$ cat config.mk
export PLATFORM = asap7
export DESIGN_NAME = lfsr_rng_param_flat
export DESIGN_NICKNAME = d
export VERILOG_FILES = /design/src/rtl/lfsr_rng_pkg.sv /design/src/rtl/lfsr_rng_param_if.sv /design/src/rtl/btn_edge_sync.sv /design/src/rtl/lfsr_rng_param.sv /design/src/flat_wrapper.sv
export SDC_FILE = /design/constraint.sdc
export NUM_CORES = 1
export LEC_CHECK = 0
export BUFFER_PORTS_ARGS = -buffer_cell BUFx4_ASAP7_75t_R
export CAP_MARGIN = 20
export CELL_PAD_IN_SITES_DETAIL_PLACEMENT = 1
export CELL_PAD_IN_SITES_GLOBAL_PLACEMENT = 1
export CORE_MARGIN = 2
export CORE_UTILIZATION = 47
export CORNER = TC
export DETAILED_ROUTE_END_ITERATION = 8
export PLACE_DENSITY = 0.92
export SLEW_MARGIN = 5
export SYNTH_ARGS = -nofsm -noshare
export SYNTH_HDL_FRONTEND = slang
export SYNTH_HIERARCHICAL = 1
export SYNTH_MINIMUM_KEEP_SIZE = 0
export SYNTH_SLANG_ARGS = --single-unit
$ cat constraint.sdc
# times in ps, capacitances in fF
create_clock -name clk -period 350 [get_ports clk]
set_input_delay 52.5 -clock clk [delete_from_list [all_inputs] [get_ports clk]]
set_output_delay 52.5 -clock clk [all_outputs]
set_load 5 [all_outputs]
$ cat src/rtl/lfsr_rng_pkg.sv
// lfsr_rng_pkg
//   Shared types and constants for the parametrised LFSR random source.
//   - rng_state_t   : request FSM encoding (IDLE, DRAW, HOLD)
//   - LEGAL_WIDTHS  : LFSR widths that have a tap mask
//   - lfsr_taps()   : Fibonacci tap mask for a given width (bit i set = tap on state[i])
//   - is_legal_width(): true when a width has a tap mask
package lfsr_rng_pkg;

  typedef enum logic [1:0] {
    IDLE = 2'd0,
    DRAW = 2'd1,
    HOLD = 2'd2
  } rng_state_t;

  localparam int NUM_LEGAL_WIDTHS = 4;
  localparam int LEGAL_WIDTHS [NUM_LEGAL_WIDTHS] = '{8, 16, 24, 32};

  // Maximal-length masks; returned right-aligned in 32 bits.
  function automatic logic [31:0] lfsr_taps(input int width);
    case (width)
      8:       return 32'h0000_00B8;
      16:      return 32'h0000_B400;
      24:      return 32'h00E1_0000;
      32:      return 32'hA300_0000;
      default: return 32'h0000_0000;
    endcase
  endfunction

  function automatic bit is_legal_width(input int width);
    for (int i = 0; i < NUM_LEGAL_WIDTHS; i++) begin
      if (LEGAL_WIDTHS[i] == width) return 1'b1;
    end
    return 1'b0;
  endfunction

endpackage

$ cat src/rtl/lfsr_rng_param_if.sv
// lfsr_rng_param_if
//   Request/deliver handshake between the game FSM (master) and the random
//   source (slave).
//   req       master->slave  request one value (taken only when the source is idle)
//   limit     master->slave  exclusive upper bound, 0 = unrestricted
//   rnd_ack   master->slave  consumer accepts rnd
//   rnd       slave->master  delivered value, stable while rnd_valid
//   rnd_valid slave->master  rnd holds a delivered value
//   rnd_fail  slave->master  draw budget exhausted, rnd forced to 0
interface lfsr_rng_param_if #(
  parameter int OUT_W = 4
);
  logic             req;
  logic [OUT_W-1:0] limit;
  logic             rnd_ack;
  logic [OUT_W-1:0] rnd;
  logic             rnd_valid;
  logic             rnd_fail;

  modport master (
    output req, limit, rnd_ack,
    input  rnd, rnd_valid, rnd_fail
  );

  modport slave (
    input  req, limit, rnd_ack,
    output rnd, rnd_valid, rnd_fail
  );
endinterface

$ cat src/rtl/btn_edge_sync.sv
// btn_edge_sync
//   Two-flop synchroniser for an asynchronous level, followed by a
//   rising-edge detector. rise_o is a one-cycle pulse, two cycles after the
//   level is first captured.
//   clk    system clock
//   rst    synchronous active-high reset
//   btn_i  asynchronous level input
//   rise_o single-cycle pulse on a synchronised 0->1 transition
module btn_edge_sync (
  input  logic clk,
  input  logic rst,
  input  logic btn_i,
  output logic rise_o
);

  logic sync1_q;
  logic sync2_q;
  logic prev_q;

  always_ff @(posedge clk) begin
    if (rst) begin
      sync1_q <= 1'b0;
      sync2_q <= 1'b0;
      prev_q  <= 1'b0;
    end else begin
      sync1_q <= btn_i;
      sync2_q <= sync1_q;
      prev_q  <= sync2_q;
    end
  end

  assign rise_o = sync2_q & ~prev_q;

endmodule

$ cat src/rtl/lfsr_rng_param.sv
// lfsr_rng_param
//   Free-running Fibonacci LFSR random source. A free-running cycle counter
//   is XORed into the state on each debounced button press for player-driven
//   entropy. Values are served over a req/valid/ack handshake, optionally
//   range-limited (value < limit) by rejection sampling.
//
//   Optional feature, macro LFSR_SEED_LOAD_EN: adds seed_load/seed ports that
//   force the LFSR state (seed 0 falls back to SEED_DEFAULT). Without the
//   macro the ports do not exist.
//
//   Ports
//   clk             system clock
//   rst             synchronous active-high reset
//   button_pressed  debounced button level, asynchronous
//   seed_load       (macro only) load seed into the LFSR this cycle
//   seed            (macro only) WIDTH-bit seed value
//   bus             slave side of lfsr_rng_param_if (req/limit/rnd/valid/ack/fail)
//
//   Parameters
//   WIDTH        LFSR width: 8, 16, 24 or 32
//   OUT_W        delivered value width, 1..WIDTH
//   SEED_DEFAULT reset and lock-up recovery state, nonzero after truncation
//   MAX_TRIES    draws per request before giving up, >= 1
//
//   state | meaning
//   IDLE  | waiting for req
//   DRAW  | sampling low LFSR bits, one try per cycle
//   HOLD  | rnd_valid high until rnd_ack
module lfsr_rng_param
  import lfsr_rng_pkg::*;
#(
  parameter int          WIDTH        = 8,
  parameter int          OUT_W        = 4,
  parameter logic [31:0] SEED_DEFAULT = 32'd1,
  parameter int          MAX_TRIES    = 8
) (
  input  logic               clk,
  input  logic               rst,
  input  logic               button_pressed,
`ifdef LFSR_SEED_LOAD_EN
  input  logic               seed_load,
  input  logic [WIDTH-1:0]   seed,
`endif
  lfsr_rng_param_if.slave    bus
);

  localparam logic [WIDTH-1:0] TAPS     = WIDTH'(lfsr_taps(WIDTH));
  localparam logic [WIDTH-1:0] SEED     = WIDTH'(SEED_DEFAULT);
  localparam int               TRY_W    = (MAX_TRIES > 1) ? $clog2(MAX_TRIES) : 1;
  localparam logic [TRY_W-1:0] LAST_TRY = TRY_W'(MAX_TRIES - 1);

  logic [WIDTH-1:0] lfsr_q, lfsr_d;
  logic [WIDTH-1:0] cnt_q;
  logic [WIDTH-1:0] lfsr_adv;
  logic [WIDTH-1:0] lfsr_cand;
  logic             btn_rise;

  rng_state_t       state_q, state_d;
  logic [TRY_W-1:0] tries_q, tries_d;
  logic [OUT_W-1:0] rnd_q, rnd_d;
  logic             fail_q, fail_d;
  logic [OUT_W-1:0] sample;

  btn_edge_sync u_btn (
    .clk    (clk),
    .rst    (rst),
    .btn_i  (button_pressed),
    .rise_o (btn_rise)
  );

  // Later assignments win: seed load over button mix over plain advance.
  always_comb begin
    lfsr_adv  = {lfsr_q[WIDTH-2:0], ^(lfsr_q & TAPS)};
    lfsr_cand = lfsr_adv;
    if (btn_rise) lfsr_cand = lfsr_adv ^ cnt_q;
`ifdef LFSR_SEED_LOAD_EN
    if (seed_load) lfsr_cand = seed;
`endif
    // All-zero is the LFSR's dead state; never let it in.
    lfsr_d = (lfsr_cand == '0) ? SEED : lfsr_cand;
  end

  always_ff @(posedge clk) begin
    if (rst) begin
      lfsr_q <= SEED;
      cnt_q  <= '0;
    end else begin
      lfsr_q <= lfsr_d;
      cnt_q  <= cnt_q + 1'b1;
    end
  end

  assign sample = lfsr_q[OUT_W-1:0];

  always_comb begin
    state_d = state_q;
    tries_d = tries_q;
    rnd_d   = rnd_q;
    fail_d  = fail_q;
    case (state_q)
      IDLE: begin
        if (bus.req) begin
          state_d = DRAW;
          tries_d = '0;
        end
      end
      DRAW: begin
        if ((bus.limit == '0) || (sample < bus.limit)) begin
          rnd_d   = sample;
          fail_d  = 1'b0;
          state_d = HOLD;
        end else if (tries_q == LAST_TRY) begin
          rnd_d   = '0;
          fail_d  = 1'b1;
          state_d = HOLD;
        end else begin
          tries_d = tries_q + 1'b1;
        end
      end
      HOLD: begin
        if (bus.rnd_ack) state_d = IDLE;
      end
      default: state_d = IDLE;
    endcase
  end

  always_ff @(posedge clk) begin
    if (rst) begin
      state_q <= IDLE;
      tries_q <= '0;
      rnd_q   <= '0;
      fail_q  <= 1'b0;
    end else begin
      state_q <= state_d;
      tries_q <= tries_d;
      rnd_q   <= rnd_d;
      fail_q  <= fail_d;
    end
  end

  assign bus.rnd       = rnd_q;
  assign bus.rnd_valid = (state_q == HOLD);
  assign bus.rnd_fail  = fail_q;

endmodule

$ cat src/flat_wrapper.sv
// flat-port wrapper written by rule: the top's interface ports become plain ports
module lfsr_rng_param_flat import lfsr_rng_pkg::*;
#(
  parameter int          WIDTH        = 8,
  parameter int          OUT_W        = 4,
  parameter logic [31:0] SEED_DEFAULT = 32'd1,
  parameter int          MAX_TRIES    = 8
)
  (clk, rst, button_pressed, bus_req, bus_limit, bus_rnd_ack, bus_rnd, bus_rnd_valid, bus_rnd_fail);
  lfsr_rng_param_if #(.OUT_W(OUT_W)) bus_i ();
  input  logic clk;
  input  logic rst;
  input  logic button_pressed;
  input wire logic [$bits(bus_i.req)-1:0] bus_req;
  input wire logic [$bits(bus_i.limit)-1:0] bus_limit;
  input wire logic [$bits(bus_i.rnd_ack)-1:0] bus_rnd_ack;
  output wire logic [$bits(bus_i.rnd)-1:0] bus_rnd;
  output wire logic [$bits(bus_i.rnd_valid)-1:0] bus_rnd_valid;
  output wire logic [$bits(bus_i.rnd_fail)-1:0] bus_rnd_fail;
  assign bus_i.req = bus_req;
  assign bus_i.limit = bus_limit;
  assign bus_i.rnd_ack = bus_rnd_ack;
  assign bus_rnd = bus_i.rnd;
  assign bus_rnd_valid = bus_i.rnd_valid;
  assign bus_rnd_fail = bus_i.rnd_fail;
  lfsr_rng_param #(.WIDTH(WIDTH), .OUT_W(OUT_W), .SEED_DEFAULT(SEED_DEFAULT), .MAX_TRIES(MAX_TRIES)) u_core (.clk(clk), .rst(rst), .button_pressed(button_pressed), .bus(bus_i));
endmodule
* After elaboration in Yosys (flattened, before gate mapping) *
Index checks and enable logic that the tools add are counted.

word-level totals
  register bits = 29
  word-level logic and storage cells = 48

operators by class
  add/subtract/negate cells = 2
  $lt $le $gt $ge = 1
  equal/unequal tests = 8
  mux-type cells = 14
  bitwise gates (word level) = 3
  reductions and logical operators = 11

operator list
  kind                                                                    count
  3-bit 2-to-1 mux                                                        3
  8-bit by 1-bit adder with 8-bit output (second input constant)          1
  8-bit zero test                                                         1
  2-bit 2-to-1 mux                                                        4
  4-bit 2-to-1 mux                                                        2
  8-bit 2-to-1 mux                                                        1
  2-bit != test (second input constant)                                   4
  8-bit parity                                                            1
  8-bit XOR                                                               1
  2-bit case mux with 3 select lines                                      1
  3-bit case mux with 2 select lines                                      1
  4-bit zero test                                                         1
  4-bit < comparator                                                      1
  4-bit AND reduction                                                     1
  2-bit nonzero test                                                      2
  3-bit by 1-bit adder with 3-bit output (second input constant)          1
  3-bit equality test (second input constant)                             1
  3-bit by 1-bit != test with 1-bit output (second input constant)        1
  3-bit AND reduction                                                     1
  2-bit by 1-bit equality test with 1-bit output (second input constant)  1
  2-bit equality test (second input constant)                             1
  2-bit zero test                                                         1
  1-bit 2-to-1 mux                                                        2
  2-bit AND reduction                                                     1
  4 further kinds                                                         4

* Longest topological paths before layout *
Gate-level depths: netlist of run 1.

  word-level depth = 5
  gate-level depth with buffers = 8
  depth with buffers taken out = 7

* Modules after synthesis *
The synthesis of run 1 kept the hierarchy.

by module, submodules not included
  module          instances  cells each  area each (µm²)
  lfsr_rng_param  1          161         21.258
  btn_edge_sync   1          9           1.443

* Least setup slack after synthesis of run 1 *
No wires, ideal clock.

  path type = flip-flop to flip-flop
  start point = reg u_core.lfsr_q[0]
  end point = reg u_core.rnd_q[2] (netlist: u_core/bus.rnd[2])
  setup time = 17.9 ps
  data arrival time = 257.3 ps
  data required time = 332.1 ps
  path slack = 74.8 ps
  cell stages (with the launch flop) = 7
  buffers on the path = 1
  clock period less this slack = 275.2 ps
  cell sequence = DFFHQNx1 -> OA211x2 -> OR5x1 -> AOI21x1 -> BUFx6f -> AND3x1 -> OA21x2

between the ends
  longest elaborated chain between the ends = 4

RTL lines
  element                        line                   RTL
  start, declared                lfsr_rng_param.sv:52   logic [WIDTH-1:0] lfsr_q, lfsr_d;
  start signal, assigned         lfsr_rng_param.sv:88   lfsr_q <= lfsr_d;
  4-bit < comparator *           lfsr_rng_param.sv:108  if ((bus.limit == '0) || (sample < bus.limit)) begin
  1-bit logical OR *             lfsr_rng_param.sv:108
  2-bit nonzero test (no line)   -
  2-bit AND reduction (no line)  -
  end signal, assigned           lfsr_rng_param.sv:136  rnd_q <= rnd_d;
  end, declared                  lfsr_rng_param.sv:60   logic [OUT_W-1:0] rnd_q, rnd_d;

Mark *: on every way between the ends. The rest lies on a longest branch, timed or not.
A chain may end at the register's enable or synchronous reset.

* Worst setup path after layout of run 1 *
  start point = reg u_core.lfsr_q[0]
  end point = reg u_core.rnd_q[0] (netlist: u_core/bus.rnd[0])

between the ends
  longest elaborated chain between the ends = 4

RTL lines
  element                        line
  4-bit < comparator             lfsr_rng_param.sv:108
  1-bit logical OR               lfsr_rng_param.sv:108
  2-bit nonzero test (no line)   -
  2-bit AND reduction (no line)  -

Parallel ways exist; a longest one is shown, timed or not.

==> results.yml, run 1 <==
sta:
  min_period_ps: 300
  worst_slew_pin_slew_ps: 123
  max_freq_mhz: 3340
  setup_ws_ps: 50.3
  setup_tns_ps: 0
  post-route-period-util: 0.856
  fin_worst_skew_ps: 3.91
  hold_violations: 0
  maxSlewViolCount: 0
  rsz0062_at_grt: "false"
  holdWs_ps: 24.9
  slew_headroom: 0.615
  setup_violations: 0
min_path:
  hold_end: "u_core/u_btn/sync1_q"
  hold_path.class: "in2reg"
  hold_path_depth: 2
  hp-start: "button_pressed"
detailed_routing:
  drt_first_pass_iters: 4
  wl_m4_um: 25
  viasPerCell: 6.19
  wirelength_m2_um: 165
  drc: 0
  dr_wl_m3_um: 209
  wirelength_um: 411
  wire_per_inst_um: 1.74
  initialDrtViolationCount: 19
  num_vias: 1462
  final_antenna_net_count: 0
power_and_ir_drop:
  p_sw_w: 0.0000601
  p_int_w: 0.000151
  powerDensity_nw_per_um2: 8240
  seqPwrFrac: 0.524
  leakage_nw: 22.8
  combPwrFrac: 0.216
  p_clk_frac: 0.259
  irDropWorstVdd_v: 0.00135
  switching_share: 0.285
placement:
  dp_hpwl_um: 318
  postPlaceCellArea_sq_um: 25.1
  place_congestion: 0.541
  io_buffers: 14
  dp_slack_ps: 52.7
cts:
  cts_tree: "built"
  cts_root_buffer: "BUFx2"
  cts.reportedPaths.clkPinSlew_ps: 27
  clock_latency_ps: 49
  h-tree-depth: 2
  cts_sinks: 29
  hold_buffers: 0
  postCtsSetupBuffers: 0
  cts.path.max_buffers: 2
  ctsResizeCount: 0
  cts_buffers: 5
logic_synthesis:
  synth-seq-area-share: 0.373
  yosysUniqueCellTypes: 35
  async_flop_share: 0
  postSynthAreaPerCell_sq_um: 0.134
  syn_area_sq_um: 22.7
  ys_ff_latch: 29
  synth_ff_type: "DFFHQNx1"
  postSynthCellCount: 170
  synthesis.nets: 179
  yosysWarningCount: 34
setup_path:
  r2r_slack_ps: 50
  path_delay_family: "compound AO/OA/AOI/OAI gates"
  cp_max_fo: 12
  worst_r2r_endpoint: "u_core/bus.rnd[0]"
  rr_startpoint: "u_core/lfsr_q[0]"
  r2r_cells: 6
  worst_setup_path_start_kind: "flip-flop"
  cp.required_ps: 395
  crit_slowest_cell: "DFFHQNx1"
  crit_chain: "OA211x2 > OR5x1 > AOI21x1 > BUFx3 > NOR2x1 > OA21x2"
  criticalPathCategory: "reg2reg"
  critPathCaptureType: "flip-flop"
  path_buf_inv: 1
  max_stage_delay_ps: 74
  cp.arrival_ps: 345
floorplanning:
  start_util: 0.490
  die_h_um: 10.9
  die_x_um: 10.9
  coreArea_sq_um: 46.3
  die_area_sq_um: 120
  pin_count: 15
  fp-row-count: 25
cells_and_area:
  diodes: 0
  layout_commonest_cell: "DFFHQNx1"
  nNetsFinal: 195
  utilization: 0.553
  syn_to_final_growth_pct: 12.8
  postLayoutCellArea_sq_um: 25.6
  drive_gt1_frac: 0.376
  layout_common_cells: "DFFHQNx1, NOR2x1, AND3x1"
global_route:
  grt_pass1_vias: 1480
  grt_max_degree: 18
  grt_usage: 0.0441
  grt_pass1_wl_um: 691
  grt-ovfl-total: 0
flow_run:
  cap_violations: 0
run_status:
  outcome: "complete, no violations"
==> synthesized netlist by cell type (2+ instances only) <==
| cell type | n | area, sq um |
|---|---|---|
| DFFHQNx1 | 29 | 8.46 |
| AND3x1 | 16 | 1.40 |
| NOR2x1 | 16 | 1.40 |
| INVx1 | 15 | 0.656 |
| AND2x2 | 10 | 0.875 |
| OR3x1 | 9 | 0.787 |
| OA21x2 | 8 | 0.816 |
| OAI21x1 | 7 | 0.816 |
| XNOR2x2 | 6 | 0.962 |
| BUFx2 | 5 | 0.365 |
| XOR2x2 | 5 | 0.802 |
| AO21x1 | 4 | 0.350 |
| OA211x2 | 4 | 0.467 |
| AND2x4 | 3 | 0.437 |
| NAND2x1 | 3 | 0.262 |
| NOR3x1 | 3 | 0.481 |
| OR2x2 | 3 | 0.262 |
| AND4x1 | 2 | 0.204 |
| AND4x2 | 2 | 0.233 |
| AOI21x1 | 2 | 0.233 |
| BUFx6f | 2 | 0.292 |
| OR5x1 | 2 | 0.233 |
| XNOR2x1 | 2 | 0.350 |
==> worst max path at each step <==
stage / from / endpoint / slack [ps] / cells after the start
3_5_place_dp: u_core/lfsr_q[0] / u_core/tries_q[0] / 53 / 5
6_report: u_core/lfsr_q[0] / u_core/bus.rnd[0] / 50 / 6
3_3_place_gp: u_core/lfsr_q[0] / u_core/tries_q[0] / 58 / 5
4_1_cts: u_core/lfsr_q[0] / u_core/bus.rnd[0] / 52 / 6
5_1_grt: u_core/lfsr_q[0] / u_core/bus.rnd[0] / 42 / 6
2_1_floorplan: u_core/lfsr_q[0] / u_core/bus.rnd[2] / 75 / 6
==> per-layer routing <==
layer,vias up,GRT usage,part of all wire
M5,0,0.0129,0.024
M1,598,-,-
M3,61,0.0919,0.51
M7,-,0.000966,0
M6,0,0,0
M2,790,0.0893,0.40
M4,13,0.0178,0.061
==> per-stage QoR <==
step	total power [W]	cells
detailed placement	0.000161	229
global route	0.000217	236
floorplan	0.000153	170
CTS	0.000212	236
global placement	0.000159	229
finish	0.000211	236
==> registers in the layout, summed over array words and instances, names as in the netlist <==
register	flops
u_core/bus.rnd	4
u_core/bus.rnd_fail	1
u_core/cnt_q	8
u_core/lfsr_q	8
u_core/state_q	2
u_core/tries_q	3
u_core/u_btn/prev_q	1
u_core/u_btn/sync1_q	1
u_core/u_btn/sync2_q	1
==> final cells by class <==
type | instances | area, sq um
Inverter | 16 | 0.714
Tap cell | 50 | 1.46
Timing Repair Buffer | 19 | 1.87
Clock buffer | 7 | 0.554
Sequential cell | 29 | 8.46
Fill cell | 322 | 20.7
Multi-Input combinational cell | 115 | 12.6
==> logic make-up (layout without fill, tap and decap cells) <==
logic type	after synthesis	in the layout	share of synthesized area
flip-flops	29	29	0.373
AND/OR/NAND/NOR	71	71	0.301
XOR/XNOR	13	13	0.0931
AO/OA/AOI/OAI	31	31	0.159
buffers and inverters	26	42	0.0739
==> power by group through the flow <==
| stage | clock network [W] | logic [W] | registers (W) |
|---|---|---|---|
| 2_1_floorplan | 0 | 0.0000398 | 0.000113 |
| 3_3_place_gp | 0 | 0.0000446 | 0.000115 |
| 3_5_place_dp | 0 | 0.0000457 | 0.000115 |
| 4_1_cts | 0.0000553 | 0.0000459 | 0.000111 |
| 5_1_grt | 0.0000586 | 0.0000477 | 0.000111 |
| 6_report | 0.0000548 | 0.0000457 | 0.000111 |
(Power assumes the default switching activity.)
==> run 2, diff against run 1 <==
==> constraint.sdc (replaced) <==
# times in ps, capacitances in fF
create_clock -name clk -period 350 [get_ports clk]
set_input_delay 105 -clock clk [delete_from_list [all_inputs] [get_ports clk]]
set_output_delay 105 -clock clk [all_outputs]
set_load 5 [all_outputs]
==> results.yml, run 2 (same netlist as run 1, synthesis figures left out) <==
detailed_routing:
  wire_per_inst_um: 1.68
  drt_first_pass_iters: 2
  wirelength_um: 399
  num_vias: 1462
  viasPerCell: 6.14
  initialDrtViolationCount: 54
  final_antenna_net_count: 0
  drc: 0
setup_path:
  cp.arrival_ps: 208
  worst_setup_path_start_kind: "flip-flop"
  crit_slowest_cell: "DFFHQNx1"
  max_stage_delay_ps: 71
  crit_chain: "INVx1 > AND2x2 > BUFx4"
  cp_max_fo: 6
  cp.required_ps: 245
  path_delay_family: "flip-flops"
  criticalPathCategory: "reg2out"
  critPathCaptureType: "output pin"
  path_buf_inv: 2
sta:
  min_period_ps: 313
  holdWs_ps: 49.3
  fin_worst_skew_ps: 3.73
  max_freq_mhz: 3190
  hold_violations: 0
  post-route-period-util: 0.895
  setup_ws_ps: 36.8
  slew_headroom: 0.612
  setup_violations: 0
  maxSlewViolCount: 0
  worst_slew_pin_slew_ps: 124
  rsz0062_at_grt: "false"
  setup_tns_ps: 0
floorplanning:
  pin_count: 15
  die_x_um: 10.9
  start_util: 0.490
  die_area_sq_um: 120
  fp-row-count: 25
  die_h_um: 10.9
  coreArea_sq_um: 46.3
power_and_ir_drop:
  p_int_w: 0.000154
  leakage_nw: 23.4
  irDropWorstVdd_v: 0.00139
  p_sw_w: 0.0000634
  combPwrFrac: 0.219
  switching_share: 0.292
  p_clk_frac: 0.269
  powerDensity_nw_per_um2: 8380
  seqPwrFrac: 0.511
  finalPower_w: 0.000217
placement:
  dp_slack_ps: 15.5
  place_congestion: 0.535
  dp_hpwl_um: 316
  io_buffers: 14
cells_and_area:
  utilization: 0.559
  layout_commonest_cell: "DFFHQNx1"
  syn_to_final_growth_pct: 14.1
  fill_cells: 338
  nNetsFinal: 196
  drive_gt1_frac: 0.383
  diodes: 0
  layout_common_cells: "DFFHQNx1, NOR2x1, AND3x1"
flow_run:
  cap_violations: 0
global_route:
  grt_usage: 0.0432
  grt_max_degree: 18
  grt_pass1_vias: 1501
  grt-ovfl-total: 0
  grt_pass1_wl_um: 681
cts:
  postCtsSetupBuffers: 0
  cts.reportedPaths.clkPinSlew_ps: 28
  cts_buffers: 5
  h-tree-depth: 2
  cts.path.max_buffers: 2
  clock_latency_ps: 50
  hold_buffers: 0
  cts_root_buffer: "BUFx2"
  ctsResizeCount: 0
  cts_sinks: 29
  cts_tree: "built"
min_path:
  hold_path.class: "reg2reg"
run_status:
  outcome: "complete, no violations"
## run 2: cell types whose count changed in the layout (fill, tap and decap cells not counted), sizes merged
cell and delta:
INV +1, BUF +1
## run 2: path summary, 6_finish.rpt
check / cells after the start / slack [ps] / endpoint / start
setup / recovery: 3 / 37 / bus_rnd_valid / u_core/state_q[1]
hold reg to reg: 1 / 49 / u_core/u_btn/sync2_q / u_core/u_btn/sync1_q
hold / removal: 1 / 49 / u_core/u_btn/sync2_q / u_core/u_btn/sync1_q
setup reg to reg: 6 / 54 / u_core/bus.rnd[2] / u_core/lfsr_q[0]
## run 2: worst reg2reg max path, stage by stage, from the launching register on
cell	delay [ps]
DFFHQNx1	79
OA211x2	53
OR5x1	46
AOI21x1	32
BUFx6f	30
AND3x1	26
OA21x2	22
## run 2: power by group through the flow
stage | sequential (W) | clock [W] | combinational, W
6_report | 0.000111 | 0.0000585 | 0.0000476
3_5_place_dp | 0.000115 | 0 | 0.0000477
2_1_floorplan | 0.000113 | 0 | 0.0000398
3_3_place_gp | 0.000115 | 0 | 0.0000466
4_1_cts | 0.000111 | 0.0000589 | 0.0000479
5_1_grt | 0.000111 | 0.0000619 | 0.0000496
## run 2: per-stage QoR
step	cells	instance area [sq um]
final	238	25.9
after global routing	238	25.9
after global placement	230	25.3
after floorplan	170	22.7
after detailed placement	230	25.3
after CTS	238	25.9
## run 2: cell type report
class	instances	area (sq um)	share of cell area
clock buffer	7	0.554	0.0214
inverter	16	0.714	0.0276
timing repair buffer	20	2.07	0.0800
clock inverter	1	0.0729	0.00282
sequential	29	8.46	0.327
tap	50	1.46	0.0563
multi-input combinational	115	12.6	0.485
## run 2: routing by layer
metal	GRT usage	share of wire	routed length [um]	up-vias
M7	0	0	0	-
M6	0	0	0	0
M5	0.0143	0.018	7	0
M4	0.0178	0.050	20	10
M3	0.0891	0.52	206	47
M2	0.0877	0.41	164	804
M1	-	-	-	601
==> run 3, diff against run 2 <==
==> constraint.sdc (replaced) <==
# times in ps, capacitances in fF
create_clock -name clk -period 360 [get_ports clk]
set_input_delay 108 -clock clk [delete_from_list [all_inputs] [get_ports clk]]
set_output_delay 108 -clock clk [all_outputs]
set_load 5 [all_outputs]
==> results.yml, run 3 (same netlist as run 1, synthesis figures left out) <==
detailed_routing:
  wirelength_um: 391
  num_vias: 1459
  wire_per_inst_um: 1.66
  viasPerCell: 6.18
  final_antenna_net_count: 0
  drt_first_pass_iters: 4
  initialDrtViolationCount: 39
  drc: 0
placement:
  postPlaceCellArea_sq_um: 25.1
  place_congestion: 0.536
  io_buffers: 14
  dp_hpwl_um: 310
  dp_slack_ps: 10.3
cells_and_area:
  syn_to_final_growth_pct: 12.8
  diodes: 0
  postLayoutCellArea_sq_um: 25.6
  layout_commonest_cell: "DFFHQNx1"
  drive_gt1_frac: 0.376
  layout_common_cells: "DFFHQNx1, NOR2x1, AND3x1"
  fill_cells: 327
  nNetsFinal: 195
cts:
  ctsResizeCount: 0
  hold_buffers: 0
  cts.reportedPaths.clkPinSlew_ps: 26
  h-tree-depth: 2
  clock_latency_ps: 48
  cts.path.max_buffers: 2
  cts_tree: "built"
  postCtsSetupBuffers: 0
  cts_sinks: 29
  cts_root_buffer: "BUFx2"
  cts_buffers: 5
run_status:
  outcome: "complete, no violations"
setup_path:
  cp_max_fo: 6
  cp.required_ps: 252
  criticalPathCategory: "reg2out"
  r2r_cells: 5
  critPathCaptureType: "output pin"
  rr_startpoint: "u_core/lfsr_q[0]"
  cp.arrival_ps: 208
  r2r_slack_ps: 55
  worst_setup_path_start_kind: "flip-flop"
  worst_r2r_endpoint: "u_core/tries_q[2]"
power_and_ir_drop:
  powerDensity_nw_per_um2: 7960
  finalPower_w: 0.000204
  irDropWorstVdd_v: 0.00128
  leakage_nw: 22.8
sta:
  maxSlewViolCount: 0
  slew_headroom: 0.611
  rsz0062_at_grt: "false"
  fin_worst_skew_ps: 3.01
  worst_slew_pin_slew_ps: 124
  max_freq_mhz: 3160
  post-route-period-util: 0.878
  setup_tns_ps: 0
  hold_violations: 0
  holdWs_ps: 49.0
  min_period_ps: 316
  setup_ws_ps: 43.8
  setup_violations: 0
floorplanning:
  die_area_sq_um: 120
  die_h_um: 10.9
  coreArea_sq_um: 46.3
  start_util: 0.490
  fp-row-count: 25
  die_x_um: 10.9
  pin_count: 15
global_route:
  grt_pass1_wl_um: 651
  grt_max_degree: 18
  grt_usage: 0.0416
  grt_pass1_vias: 1467
  grt-ovfl-total: 0
min_path:
  hold_path.class: "reg2reg"
  hp-start: "u_core/u_btn/sync1_q"
  hold_end: "u_core/u_btn/sync2_q"
  hold_path_depth: 1
flow_run:
  cap_violations: 0
==> run 3: changes by cell type in the layout (fill, tap and decap cells not counted) <==
cell | previous run | this run
BUFx6f | 2 | 0
BUFx3 | 4 | 5
INVx3 | 1 | 0
==> run 3: through the flow <==
step,cells,util
2_1_floorplan,170,-
3_3_place_gp,229,0.541
3_5_place_dp,229,0.541
4_1_cts,236,0.553
5_1_grt,236,0.553
6_report,236,0.553
==> run 3: power breakdown <==
group	leakage, nW	switching (W)	internal, W
registers	6.44	0.00000617	0.000102
logic	15.9	0.0000210	0.0000233
clock network	0.546	0.0000300	0.0000219
==> run 3: worst max path at each step <==
stage                      start           endpoint  slack [ps]  cells past startpoint
5_1_grt        u_core/state_q[1]      bus_rnd_valid          33                      3
6_report       u_core/state_q[1]      bus_rnd_valid          44                      3
2_1_floorplan       bus_limit[0]  u_core/bus.rnd[2]          57                      6
3_5_place_dp        bus_limit[0]  u_core/tries_q[0]          10                      6
4_1_cts        u_core/state_q[1]      bus_rnd_valid          44                      3
3_3_place_gp        bus_limit[0]  u_core/tries_q[0]          17                      6
==> run 3: area by class of cell <==
class                   count  area, sq um  share of cell area
well taps                  50         1.46              0.0569
flip-flops and latches     29         8.46               0.330
clock buffers               7        0.554              0.0216
multi-input cells         115         12.6               0.491
repair buffers             19         1.87              0.0729
inverters                  16        0.714              0.0279
==> run 3: worst max-delay path: stages (launching register included) <==
cell and delay [ps]:
DFFHQNx1 71, INVx1 29, AND2x2 29, BUFx4 30
==> run 3: per-layer routing <==
metal,up-vias,track usage,wire length [um]
M7,-,0,0
M6,0,0,0
M5,0,0.0136,11
M4,13,0.0182,23
M3,61,0.0841,191
M2,787,0.0858,164
M1,598,-,-
